--- config.mk ---
export PLATFORM = ihp-sg13g2
export DESIGN_NAME = ps2_key_event_decoder
export DESIGN_NICKNAME = d
export VERILOG_FILES = /design/src/rtl/ps2_key_event_decoder.sv
export SDC_FILE = /design/constraint.sdc
export NUM_CORES = 1
export LEC_CHECK = 0
export ABC_CLOCK_PERIOD_IN_PS = 1200
export BUFFER_PORTS_ARGS = -buffer_cell sg13g2_buf_2
export CAP_MARGIN = 10
export CORE_ASPECT_RATIO = 1.5
export CORE_UTILIZATION = 35
export DETAILED_ROUTE_END_ITERATION = 8
export GPL_TIMING_DRIVEN = 1
export SLEW_MARGIN = 20
export SYNTH_ARGS = -nofsm -noshare
export SYNTH_HDL_FRONTEND = slang
export SYNTH_SLANG_ARGS = --single-unit
--- constraint.sdc ---
create_clock -name clk -period 1.2 [get_ports clk]
set_input_delay 0.12 -clock clk [delete_from_list [all_inputs] [get_ports clk]]
set_output_delay 0.12 -clock clk [all_outputs]
set_load 0.05 [all_outputs]
--- src/rtl/ps2_key_event_decoder.sv ---
// PS/2 set-2 scan-code decoder: make/break/E0 events, E1 Pause discard, modifiers,
// optional repeat filter and event FIFO. Define KBD_ASCII_EN to add the ev_ascii output.
module ps2_key_event_decoder #(
    parameter int FIFO_DEPTH    = 8,
    parameter int FILTER_REPEAT = 1,
    localparam int PTR_W        = $clog2(FIFO_DEPTH)
) (
    input  logic       clk,
    input  logic       clrn,
    input  logic [7:0] kb_data,
    input  logic       kb_ready,
    output logic       kb_nextdata_n,
    output logic       ev_valid,
    input  logic       ev_ready,
    output logic [9:0] ev_data,
    output logic       ev_overflow,
    output logic       mod_shift,
    output logic       mod_ctrl,
    output logic       mod_alt,
`ifdef KBD_ASCII_EN
    output logic [7:0] ev_ascii,
`endif
    output logic       caps_lock
);

    localparam logic [2:0] IDLE   = 3'd0;
    localparam logic [2:0] EXT    = 3'd1;
    localparam logic [2:0] BRK    = 3'd2;
    localparam logic [2:0] EXTBRK = 3'd3;
    localparam logic [2:0] SKIP   = 3'd4;

    localparam logic [PTR_W:0] DEPTH_C = (PTR_W + 1)'(FIFO_DEPTH);

    function automatic logic is_ignored(input logic [7:0] b);
        return (b == 8'hAA) || (b == 8'hFA) || (b == 8'hEE) ||
               (b == 8'hFE) || (b == 8'h00) || (b == 8'hFF);
    endfunction

`ifdef KBD_ASCII_EN
    function automatic logic [7:0] to_ascii(input logic [7:0] code, input logic upper,
                                            input logic shift);
        logic [7:0] letter;
        logic [7:0] res;
        letter = 8'h00;
        res    = 8'h00;
        case (code)
            8'h1C: letter = 8'h61;  8'h32: letter = 8'h62;  8'h21: letter = 8'h63;
            8'h23: letter = 8'h64;  8'h24: letter = 8'h65;  8'h2B: letter = 8'h66;
            8'h34: letter = 8'h67;  8'h33: letter = 8'h68;  8'h43: letter = 8'h69;
            8'h3B: letter = 8'h6A;  8'h42: letter = 8'h6B;  8'h4B: letter = 8'h6C;
            8'h3A: letter = 8'h6D;  8'h31: letter = 8'h6E;  8'h44: letter = 8'h6F;
            8'h4D: letter = 8'h70;  8'h15: letter = 8'h71;  8'h2D: letter = 8'h72;
            8'h1B: letter = 8'h73;  8'h2C: letter = 8'h74;  8'h3C: letter = 8'h75;
            8'h2A: letter = 8'h76;  8'h1D: letter = 8'h77;  8'h22: letter = 8'h78;
            8'h35: letter = 8'h79;  8'h1A: letter = 8'h7A;
            default: letter = 8'h00;
        endcase
        // Digits follow shift only; Caps-Lock affects letters alone
        case (code)
            8'h16: res = shift ? 8'h21 : 8'h31;
            8'h1E: res = shift ? 8'h40 : 8'h32;
            8'h26: res = shift ? 8'h23 : 8'h33;
            8'h25: res = shift ? 8'h24 : 8'h34;
            8'h2E: res = shift ? 8'h25 : 8'h35;
            8'h36: res = shift ? 8'h5E : 8'h36;
            8'h3D: res = shift ? 8'h26 : 8'h37;
            8'h3E: res = shift ? 8'h2A : 8'h38;
            8'h46: res = shift ? 8'h28 : 8'h39;
            8'h45: res = shift ? 8'h29 : 8'h30;
            8'h29: res = 8'h20;
            8'h5A: res = 8'h0D;
            8'h66: res = 8'h08;
            default: res = (letter != 8'h00 && upper) ? letter - 8'h20 : letter;
        endcase
        return res;
    endfunction
`endif

    logic       accept;
    logic [2:0] state, next_state;
    logic [2:0] skip_cnt, next_cnt;
    logic       emit;
    logic [9:0] emit_ev;

    assign accept = kb_ready && kb_nextdata_n;

    always_comb begin
        next_state = state;
        next_cnt   = skip_cnt;
        emit       = 1'b0;
        emit_ev    = {2'b00, kb_data};
        case (state)
            IDLE: begin
                if (kb_data == 8'hE0) begin
                    next_state = EXT;
                end else if (kb_data == 8'hF0) begin
                    next_state = BRK;
                end else if (kb_data == 8'hE1) begin
                    next_state = SKIP;
                    next_cnt   = 3'd7;
                end else if (!is_ignored(kb_data)) begin
                    emit = 1'b1;
                end
            end
            EXT: begin
                if (kb_data == 8'hF0) begin
                    next_state = EXTBRK;
                end else if (kb_data != 8'hE0) begin
                    emit       = 1'b1;
                    emit_ev    = {2'b10, kb_data};
                    next_state = IDLE;
                end
            end
            BRK: begin
                emit       = 1'b1;
                emit_ev    = {2'b01, kb_data};
                next_state = IDLE;
            end
            EXTBRK: begin
                emit       = 1'b1;
                emit_ev    = {2'b11, kb_data};
                next_state = IDLE;
            end
            SKIP: begin
                next_cnt = skip_cnt - 3'd1;
                if (skip_cnt <= 3'd1) begin
                    next_state = IDLE;
                    next_cnt   = 3'd0;
                end
            end
            default: next_state = IDLE;
        endcase
    end

    // Stage p0: accepted byte decoded into a pending event
    logic       vld_p0;
    logic [9:0] ev_p0;

    always_ff @(posedge clk or negedge clrn) begin
        if (!clrn) begin
            state         <= IDLE;
            skip_cnt      <= 3'd0;
            kb_nextdata_n <= 1'b1;
            vld_p0        <= 1'b0;
        end else begin
            kb_nextdata_n <= !accept;
            vld_p0        <= accept && emit;
            if (accept) begin
                state    <= next_state;
                skip_cnt <= next_cnt;
            end
        end
    end

    always_ff @(posedge clk) begin
        if (accept) ev_p0 <= emit_ev;
    end

    // Stage p1: repeat filter, modifier tracking and FIFO write
    logic       ext_p0, brk_p0;
    logic [7:0] code_p0;
    logic [8:0] held_key;
    logic       held_valid;
    logic       held_match, suppress, push, pop, full, wr;
    logic [5:0] key_down;
    logic [PTR_W-1:0] wr_ptr, rd_ptr;
    logic [PTR_W:0]   count;
    logic [9:0]       ev_mem [FIFO_DEPTH];

    assign ext_p0     = ev_p0[9];
    assign brk_p0     = ev_p0[8];
    assign code_p0    = ev_p0[7:0];
    assign held_match = held_valid && (held_key == {ext_p0, code_p0});
    assign suppress   = (FILTER_REPEAT != 0) && !brk_p0 && held_match;
    assign push       = vld_p0 && !suppress;
    assign full       = (count == DEPTH_C);
    assign ev_valid   = (count != '0);
    assign pop        = ev_valid && ev_ready;
    assign wr         = push && (!full || pop);

    assign mod_shift = key_down[0] | key_down[1];
    assign mod_ctrl  = key_down[2] | key_down[3];
    assign mod_alt   = key_down[4] | key_down[5];
    assign ev_data   = ev_valid ? ev_mem[rd_ptr] : 10'd0;

    always_ff @(posedge clk or negedge clrn) begin
        if (!clrn) begin
            held_key    <= 9'd0;
            held_valid  <= 1'b0;
            key_down    <= 6'd0;
            caps_lock   <= 1'b0;
            ev_overflow <= 1'b0;
            wr_ptr      <= '0;
            rd_ptr      <= '0;
            count       <= '0;
        end else begin
            if (vld_p0 && !suppress) begin
                if (!brk_p0) begin
                    held_key   <= {ext_p0, code_p0};
                    held_valid <= 1'b1;
                end else if (held_match) begin
                    held_valid <= 1'b0;
                end
                case ({ext_p0, code_p0})
                    9'h012: key_down[0] <= !brk_p0;
                    9'h059: key_down[1] <= !brk_p0;
                    9'h014: key_down[2] <= !brk_p0;
                    9'h114: key_down[3] <= !brk_p0;
                    9'h011: key_down[4] <= !brk_p0;
                    9'h111: key_down[5] <= !brk_p0;
                    default: ;
                endcase
                if (!brk_p0 && {ext_p0, code_p0} == 9'h058) caps_lock <= !caps_lock;
            end
            if (push && full && !pop) ev_overflow <= 1'b1;
            if (wr)  wr_ptr <= wr_ptr + 1'b1;
            if (pop) rd_ptr <= rd_ptr + 1'b1;
            case ({wr, pop})
                2'b10:   count <= count + 1'b1;
                2'b01:   count <= count - 1'b1;
                default: ;
            endcase
        end
    end

    always_ff @(posedge clk) begin
        if (wr) ev_mem[wr_ptr] <= ev_p0;
    end

`ifdef KBD_ASCII_EN
    logic [7:0] asc_p0;
    logic [7:0] asc_mem [FIFO_DEPTH];

    assign asc_p0   = (ext_p0 || brk_p0) ? 8'h00 :
                      to_ascii(code_p0, mod_shift ^ caps_lock, mod_shift);
    assign ev_ascii = ev_valid ? asc_mem[rd_ptr] : 8'h00;

    always_ff @(posedge clk) begin
        if (wr) asc_mem[wr_ptr] <= asc_p0;
    end
`endif

endmodule

==> results of run 1 <==
==> stage by stage <==
step / utilization (%) / cells / hold WS (ps)
final: 47.6 / 727 / 15.3
after global routing: 47.6 / 727 / 25.9
after CTS: 47.1 / 724 / 19.6
after detailed placement: 40.1 / 651 / 278
after global placement: 40.1 / 651 / 272
after floorplan: - / 575 / 216
==> layer usage <==
metal,track usage [%],vias up,share of wire (%)
Metal1,-,2243,-
Metal2,16.5,1939,59
Metal3,8.60,63,39
Metal4,0.0195,0,1.8
Metal5,0,-,0
==> state kept, by name, summed over array words and instances (netlist names) <==
| signal | flops |
|---|---|
| kb_nextdata_n | 1 |
| count | 4 |
| ev_p0 | 10 |
| skip_cnt | 3 |
| rd_ptr | 3 |
| wr_ptr | 3 |
| ev_overflow | 1 |
| ev_mem | 80 |
| held_valid | 1 |
| key_down | 6 |
| held_key | 9 |
| caps_lock | 1 |
| state | 3 |
| vld_p0 | 1 |
==> how the worst max path moves through the flow <==
| stage | end | slack [ps] | cells after the start |
|---|---|---|---|
| finish | ev_data[1] | -150 | 5 |
| CTS | ev_data[1] | -160 | 5 |
| floorplan | ev_mem[7][0] | -80 | 10 |
| detailed placement | count[2] | -130 | 7 |
| global placement | ev_mem[6][9] | -110 | 8 |
| global route | count[2] | -210 | 8 |
==> logic make-up after synthesis <==
family / Yosys count
compound gates: 42
xor+xnor: 17
buf+inv: 55
flops: 126
mux: 125
other cells: 1
simple gates: 120
==> placed cells by master, fill, tap and decap left out, types with 11 or more instances in the layout <==
master,instances
a21oi_2,11
buf_1,63
buf_16,19
buf_2,32
buf_8,66
dfrbpq_1,116
inv_1,14
mux2_1,105
mux4_1,20
nand2_1,19
nand2b_1,15
nor2_1,17
o21ai_1,14
tiehi,90
xor2_1,12
==> what timing repair did <==
item / CTS / global route
endpoints found under the setup margin: 103 / 116
hold endpoints to repair: 8 / 0
setup buffers: 13 / 8
gates resized for setup: 69 / 21
pin swaps: 14 / 16
hold buffers: 8 / 0
==> synthesized netlist by cell type, types with 6 or more instances <==
| cell | count | area [um2] |
|---|---|---|
| xor2_1 | 12 | 174 |
| nand2b_1 | 15 | 136 |
| nor2_1 | 23 | 167 |
| buf_4 | 6 | 87.1 |
| nand4_1 | 6 | 65.3 |
| a21oi_1 | 21 | 191 |
| inv_1 | 13 | 70.8 |
| buf_2 | 6 | 54.4 |
| mux4_1 | 20 | 762 |
| nand2_1 | 25 | 181 |
| dfrbpq_1 | 126 | 6170 |
| mux2_1 | 105 | 1910 |
| nand3_1 | 10 | 90.7 |
| and4_1 | 6 | 87.1 |
| nor4_1 | 9 | 98.0 |
| o21ai_1 | 14 | 127 |
| buf_1 | 25 | 181 |
| or2_1 | 7 | 63.5 |
==> worst max-delay path, cell delays in order (launching register included) <==
cell and delay, ps:
dfrbpq_2 240, buf_8 130, mux4_1 260, nand2b_1 70
a21oi_2 80, buf_8 100
==> final cells by class <==
type | count | area [um2] | share of cell area, %
flip-flops and latches | 126 | 6190 | 41.7
multi-input cells | 304 | 4560 | 30.7
repair buffers | 142 | 1840 | 12.4
clock buffers | 50 | 1510 | 10.2
tie cells | 90 | 653 | 4.40
inverters | 13 | 83.5 | 0.562
clock inverters | 2 | 10.9 | 0.0733
==> power breakdown <==
part | internal, mW | switching, mW | total [mW]
Sequential | 7.74 | 0.613 | 8.36
Clock | 3.96 | 1.54 | 5.50
Combinational | 3.12 | 2.17 | 5.29
Total | 14.8 | 4.33 | 19.1
==> results.sh, run 1 <==
export IMPL_status="complete, but fails checks"
export IMPL_violations="fanout limit, setup timing"
export IMPL_ys_seq_elements=126
export IMPL_routabilityCongestion=0.514
export IMPL_stdcell_area_mm2=0.0149
export IMPL_wl_um=20000
export IMPL_cts_path_max_buffers=3
export IMPL_wl_metal3_um=7880
export IMPL_taps=0
export IMPL_worst_setup_path_end_kind="output pin"
export IMPL_critical_path_class="flip-flop to output pin"
export IMPL_cts_tree="done"
export IMPL_vias_per_cell=5.84
export IMPL_final_max_slew_viol_count=0
export IMPL_antenna_found_initial=0
export IMPL_first_global_vias=4649
export IMPL_synth_compound_area_share_pct=3.66
export IMPL_p_leak_nw=1160
export IMPL_ys_warn_count=1
export IMPL_h_tree_depth=5
export IMPL_synth_distinct_cells=31
export IMPL_vias=4245
export IMPL_cap_violations=0
export IMPL_metal4_length_um=369
export IMPL_core_mm2=0.0312
export IMPL_drv_fanout=1
export IMPL_power_mw=19.1
export IMPL_power_density_mw_per_mm2=1290
export IMPL_ant_nets=0
export IMPL_cp_start_kind="flip-flop"
export IMPL_rsz0062_at_grt="yes"
export IMPL_r2r_slack_ps=-140
export IMPL_port_buffers=28
export IMPL_detail_route_wl_per_cell_um=27.5
export IMPL_root_buffer="buf_8"
export IMPL_ys_flop_type="dfrbpq_1"
export IMPL_syn_area_per_cell_um2=22.9
export IMPL_final_setup_tns_ps=-8860
export IMPL_yosys_area_share_xor_xnor_pct=2.22
export IMPL_crit_reg2reg_capture="ev_mem[2][6]"
export IMPL_die_h_um=253
export IMPL_reg2reg_from="held_key[8]"
export IMPL_drc=0
export IMPL_syn_to_final_growth_pct=33.7
export IMPL_slew_headroom_pct=88.1
export IMPL_reg2reg_depth=8
export IMPL_cts_made_buffers=49
export IMPL_clock_skew_ps=13.8
export IMPL_initial_core_util_pct=35.6
export IMPL_ys_seq_area_share_pct=55.6
export IMPL_synth_mux_area_fraction_pct=24.0
export IMPL_startpoint="rd_ptr[0]"
export IMPL_fin_crit_sh_pct=112
export IMPL_tightest_slew_ps=299
export IMPL_dieArea_mm2=0.0457
export IMPL_setup_viol=102
export IMPL_critPathRequiredTime_ps=1080
export IMPL_hold_violations=0
export IMPL_pre_cts_ws_ps=-132
export IMPL_synth_simple_area_share_pct=9.87
export IMPL_drive_gt1_share_pct=23.1
export IMPL_firstDrtPassIters=4
export IMPL_drtIter0Drc=190
export IMPL_clk_latency_ps=370
export IMPL_final_setup_worst_slack_ps=-146
export IMPL_grt_usage_pct=6.04
export IMPL_grt_pass1_wl_um=31700
export IMPL_antenna_cells=0
export IMPL_overflow=0
export IMPL_fillCellCount=1705
export IMPL_path_max_fanout=7
export IMPL_arrival_ps=1230
export IMPL_path_clk_slew_ps=20
export IMPL_synth_comb_area_leader="multiplexers"
export IMPL_wl_metal2_um=11700
export IMPL_nets=738
export IMPL_place_area_mm2=0.0125
export IMPL_ios=29
export IMPL_grt_max_degree=17
export IMPL_num_rows=57
export IMPL_syn_area_mm2=0.0111
export IMPL_die_w_um=180
export IMPL_dpl_hpwl_um=14400
export IMPL_fin_crit_ps=1350
export IMPL_max_freq_mhz=743
export IMPL_min_path_type="primary input to asynchronous set/reset pin"
export IMPL_syn_inst=486
export IMPL_cts_sinks=126
export IMPL_peakVddDrop_uv=17400
Power figures use the tool's default switching activity.
==> inputs of run 2 (changes only) <==
CTS_CLUSTER_DIAMETER = 40   (was default)
RECOVER_POWER = 100   (was default)
==> results.sh, run 2 (synthesis gave the netlist of run 1 again) <==
export IMPL_cts_sinks=126
export IMPL_violations="fanout limit, setup timing"
export IMPL_peakVddDrop_uv=17400
export IMPL_first_global_vias=4649
export IMPL_fin_util_pct=47.5
export IMPL_reg_top3="ev_mem (80), ev_p0 (10), held_key (9)"
export IMPL_cap_violations=0
export IMPL_dieArea_mm2=0.0457
export IMPL_clock_skew_ps=11.3
export IMPL_die_w_um=180
export IMPL_port_buffers=28
export IMPL_h_tree_depth=5
export IMPL_crit_reg2reg_capture="count[2]"
export IMPL_vias_per_cell=5.85
export IMPL_max_freq_mhz=743
export IMPL_num_rows=57
export IMPL_r2r_slack_ps=-150
export IMPL_stdcell_area_mm2=0.0148
export IMPL_status="complete, but fails checks"
export IMPL_tightest_slew_ps=297
export IMPL_slew_headroom_pct=88.2
export IMPL_overflow=0
export IMPL_root_buffer="buf_8"
export IMPL_rsz0062_at_grt="yes"
export IMPL_drtIter0Drc=179
export IMPL_final_setup_tns_ps=-9240
export IMPL_critPathRequiredTime_ps=1080
export IMPL_reg2reg_depth=8
export IMPL_top_register="ev_mem"
export IMPL_firstDrtPassIters=4
export IMPL_cts_made_buffers=49
export IMPL_syn_to_final_growth_pct=33.5
export IMPL_regArea_mm2=0.00619
export IMPL_mostFrequentLayoutCell="dfrbpq_1"
export IMPL_power_density_mw_per_mm2=1290
export IMPL_largest_register_ff_count=80
export IMPL_dpl_hpwl_um=14400
export IMPL_cts_path_max_buffers=3
export IMPL_wl_metal3_um=7890
export IMPL_ios=29
export IMPL_reg2reg_from="held_key[8]"
export IMPL_pre_cts_ws_ps=-132
export IMPL_grt_pass1_wl_um=31700
export IMPL_dp_cells=651
export IMPL_taps=0
export IMPL_worst_setup_path_end_kind="output pin"
export IMPL_stdcell_count=727
export IMPL_arrival_ps=1230
export IMPL_p_leak_nw=1160
export IMPL_path_clk_slew_ps=20
export IMPL_hold_end="vld_p0"
export IMPL_min_path_type="primary input to flip-flop"
export IMPL_antenna_found_initial=0
export IMPL_final_cell_mix="dfrbpq_1, mux2_1, tiehi"
export IMPL_initial_core_util_pct=35.6
export IMPL_fillCellCount=1714
export IMPL_fin_crit_sh_pct=112
export IMPL_place_area_mm2=0.0125
export IMPL_detail_route_wl_per_cell_um=27.5
export IMPL_fin_hold_ws_ps=99.5
export IMPL_hp_start="kb_ready"
export IMPL_drv_fanout=1
export IMPL_cp_start_kind="flip-flop"
export IMPL_routabilityCongestion=0.514
export IMPL_drive_gt1_share_pct=21.7
export IMPL_multi_input_area_mm2=0.00455
export IMPL_clk_latency_ps=370
export IMPL_core_mm2=0.0312
export IMPL_power_mw=19.1
export IMPL_final_setup_worst_slack_ps=-146
export IMPL_wl_um=20000
export IMPL_vias=4255
export IMPL_setup_viol=102
export IMPL_hold_violations=0
export IMPL_whs_path_depth=4
export IMPL_ant_nets=0
export IMPL_path_max_fanout=7
export IMPL_grt_usage_pct=6.04
export IMPL_critical_path_class="flip-flop to output pin"
export IMPL_metal4_length_um=355
export IMPL_antenna_cells=0
export IMPL_fin_crit_ps=1350
export IMPL_drc=0
export IMPL_grt_max_degree=17
export IMPL_cts_tree="done"
export IMPL_nets=738
export IMPL_wl_metal2_um=11700
export IMPL_final_max_slew_viol_count=0
export IMPL_die_h_um=253
==> run 2: cell types whose count changed in the layout (fill, tap and decap cells not counted) <==
cell,before,now
nor4_2,4,3
buf_2,32,23
nor4_1,7,8
buf_1,63,72
==> run 2: final cells by class <==
cell class                 instances  area share [%]
sequential                       126            41.8
timing repair buffer             142            12.3
clock buffer                      50            10.2
tie                               90            4.41
multi-input combinational        304            30.7
clock inverter                     2          0.0734
inverter                          13           0.563
==> run 2: worst max-delay path, cell delays in order, from the launching register on <==
cell and delay (ps):
dfrbpq_2 240, buf_8 130, mux4_1 250, nand2b_1 70, a21oi_2 80, buf_8 100
==> run 2: what timing repair did <==
item                                   CTS  global route
gates resized for setup                 69            21
setup endpoints to repair              103           116
setup buffers                           13             8
pin swaps                               14            16
hold buffers                             8             0
endpoints found under the hold margin    8             0
==> run 2: report_power, final <==
group | internal [mW] | switching, mW
clock network | 3.96 | 1.54
registers | 7.74 | 0.612
logic | 3.11 | 2.17
total | 14.8 | 4.32
==> run 2: worst max path at each step <==
| stage | startpoint | to | slack, ps | depth (start not counted) |
|---|---|---|---|---|
| after global routing | held_key[8] | count[2] | -210 | 8 |
| after CTS | rd_ptr[0] | ev_data[1] | -160 | 5 |
| final | rd_ptr[0] | ev_data[1] | -150 | 5 |
| after floorplan | ev_p0[1] | ev_mem[7][0] | -80 | 10 |
| after global placement | ev_p0[6] | ev_mem[6][9] | -110 | 8 |
| after detailed placement | ev_p0[9] | count[2] | -130 | 7 |
==> run 2: layer usage <==
| layer | share of wire, % | GRT usage (%) | vias to the layer above |
|---|---|---|---|
| Metal1 | - | - | 2241 |
| Metal4 | 1.8 | 0.0195 | 0 |
| Metal2 | 59 | 16.5 | 1939 |
| Metal5 | 0 | 0 | - |
| Metal3 | 40 | 8.60 | 75 |
==> inputs of run 3 (changes only) <==
PLACE_DENSITY = 0.64   (was default)
==> results.sh, run 3 (synthesis gave the netlist of run 1 again) <==
export IMPL_status="complete, but fails checks"
export IMPL_violations="fanout limit, setup timing"
export IMPL_mostFrequentLayoutCell="dfrbpq_1"
export IMPL_first_global_vias=4613
export IMPL_vias_per_cell=5.83
export IMPL_overflow=0
export IMPL_cts_tree="done"
export IMPL_path_max_fanout=6
export IMPL_fillCellCount=1719
export IMPL_clk_latency_ps=370
export IMPL_root_buffer="buf_8"
export IMPL_regArea_mm2=0.00618
export IMPL_multi_input_area_mm2=0.00456
export IMPL_min_path_type="primary input to flip-flop"
export IMPL_cp_slowest_stage_delay_ps=250
export IMPL_cts_made_buffers=49
export IMPL_path_cells="buf_4 -> mux4_1 -> nand2b_1 -> a21oi_2 -> buf_4"
export IMPL_dpl_hpwl_um=14500
export IMPL_die_w_um=180
export IMPL_final_setup_tns_ps=-4570
export IMPL_largest_register_ff_count=80
export IMPL_setup_viol=100
export IMPL_peakVddDrop_uv=37100
export IMPL_antenna_cells=0
export IMPL_slew_headroom_pct=89.1
export IMPL_fin_crit_ps=1350
export IMPL_grt_pass1_wl_um=31500
export IMPL_ant_nets=0
export IMPL_arrival_ps=1230
export IMPL_initial_core_util_pct=35.6
export IMPL_dp_cells=647
export IMPL_cap_violations=0
export IMPL_taps=0
export IMPL_detail_route_wl_per_cell_um=27.5
export IMPL_nets=736
export IMPL_crit_slowest_cell="dfrbpq_2"
export IMPL_dieArea_mm2=0.0457
export IMPL_final_setup_worst_slack_ps=-151
export IMPL_stdcell_count=725
export IMPL_rsz0062_at_grt="yes"
export IMPL_antenna_found_initial=0
export IMPL_num_rows=57
export IMPL_fin_hold_ws_ps=40.2
export IMPL_firstDrtPassIters=4
export IMPL_top_register="ev_mem"
export IMPL_worst_setup_path_end_kind="output pin"
export IMPL_vias=4227
export IMPL_wl_um=20000
export IMPL_critical_path_class="flip-flop to output pin"
export IMPL_critPathRequiredTime_ps=1080
export IMPL_path_clk_slew_ps=20
export IMPL_port_buffers=28
export IMPL_reg_top3="ev_mem (80), ev_p0 (10), held_key (9)"
export IMPL_max_freq_mhz=740
export IMPL_core_mm2=0.0312
export IMPL_h_tree_depth=5
export IMPL_routabilityCongestion=0.494
export IMPL_cp_start_kind="flip-flop"
export IMPL_syn_to_final_growth_pct=33.5
export IMPL_hold_violations=0
export IMPL_fin_util_pct=47.5
export IMPL_drive_gt1_share_pct=20.8
export IMPL_grt_max_degree=17
export IMPL_drtIter0Drc=132
export IMPL_crit_family="buffers and inverters"
export IMPL_ios=29
export IMPL_cts_path_max_buffers=3
export IMPL_clock_skew_ps=14.0
export IMPL_tightest_slew_ps=272
export IMPL_power_density_mw_per_mm2=1300
export IMPL_fin_crit_sh_pct=113
export IMPL_crit_top_cell="buf_4"
export IMPL_final_cell_mix="dfrbpq_1, mux2_1, tiehi"
export IMPL_die_h_um=253
export IMPL_p_leak_nw=1150
export IMPL_cts_sinks=126
export IMPL_grt_usage_pct=6.03
export IMPL_critPathBufInv=2
export IMPL_drv_fanout=1
export IMPL_drc=0
export IMPL_final_max_slew_viol_count=0
==> run 3: per-layer routing <==
metal   track usage, %  up-vias  routed length (um)
Metal1               -     2235                   -
Metal2            16.1     1938               11700
Metal3            8.79       54                7980
Metal4           0.127        0                 325
Metal5               0        -                   0
==> run 3: report_power, final <==
group | switching [mW] | internal (mW)
logic | 2.18 | 3.15
clock network | 1.57 | 3.96
registers | 0.646 | 7.73
==> run 3: final timing paths <==
path                             start           end  slack [ps]  cells past startpoint
max                          rd_ptr[0]    ev_data[1]        -150                      5
min                           kb_ready        vld_p0          40                      3
max reg2reg                held_key[6]  ev_mem[7][8]        -100                      7
min reg2reg                  caps_lock     caps_lock         290                      1
max in group asynchronous         clrn     wr_ptr[2]         260                      4
min in group asynchronous         clrn   key_down[0]         460                      2
==> run 3: timing repair <==
item,in CTS,in global routing
hold endpoints to repair,12,0
setup buffers,11,9
resized for setup,72,13
hold buffers,9,0
setup endpoints to repair,96,114
pin swaps,15,12
==> run 3: per-stage QoR <==
| step | total power [mW] | setup slack (ps) | instance area (um2) |
|---|---|---|---|
| final | 19.2 | -151 | 14800 |
| after global routing | 20.0 | -210 | 14800 |
| after CTS | 19.2 | -170 | 14700 |
| after detailed placement | 12.9 | -179 | 12500 |
| after global placement | 12.7 | -147 | 12500 |
| after floorplan | 11.6 | -77.2 | 11800 |
==> run 3: worst register-to-register path, stage by stage, from the launching register on <==
cell,delay [ps]
dfrbpq_1,190
xor2_1,160
nor4_2,70
nand4_1,60
and4_2,220
and3_2,200
buf_8,110
mux2_1,160
==> run 3: layout make-up <==
type / instances / area share (%)
multi-input combinational: 304 / 30.7
inverter: 13 / 0.563
timing repair buffer: 140 / 12.3
clock inverter: 2 / 0.0734
tie: 90 / 4.41
sequential: 126 / 41.7
clock buffer: 50 / 10.2
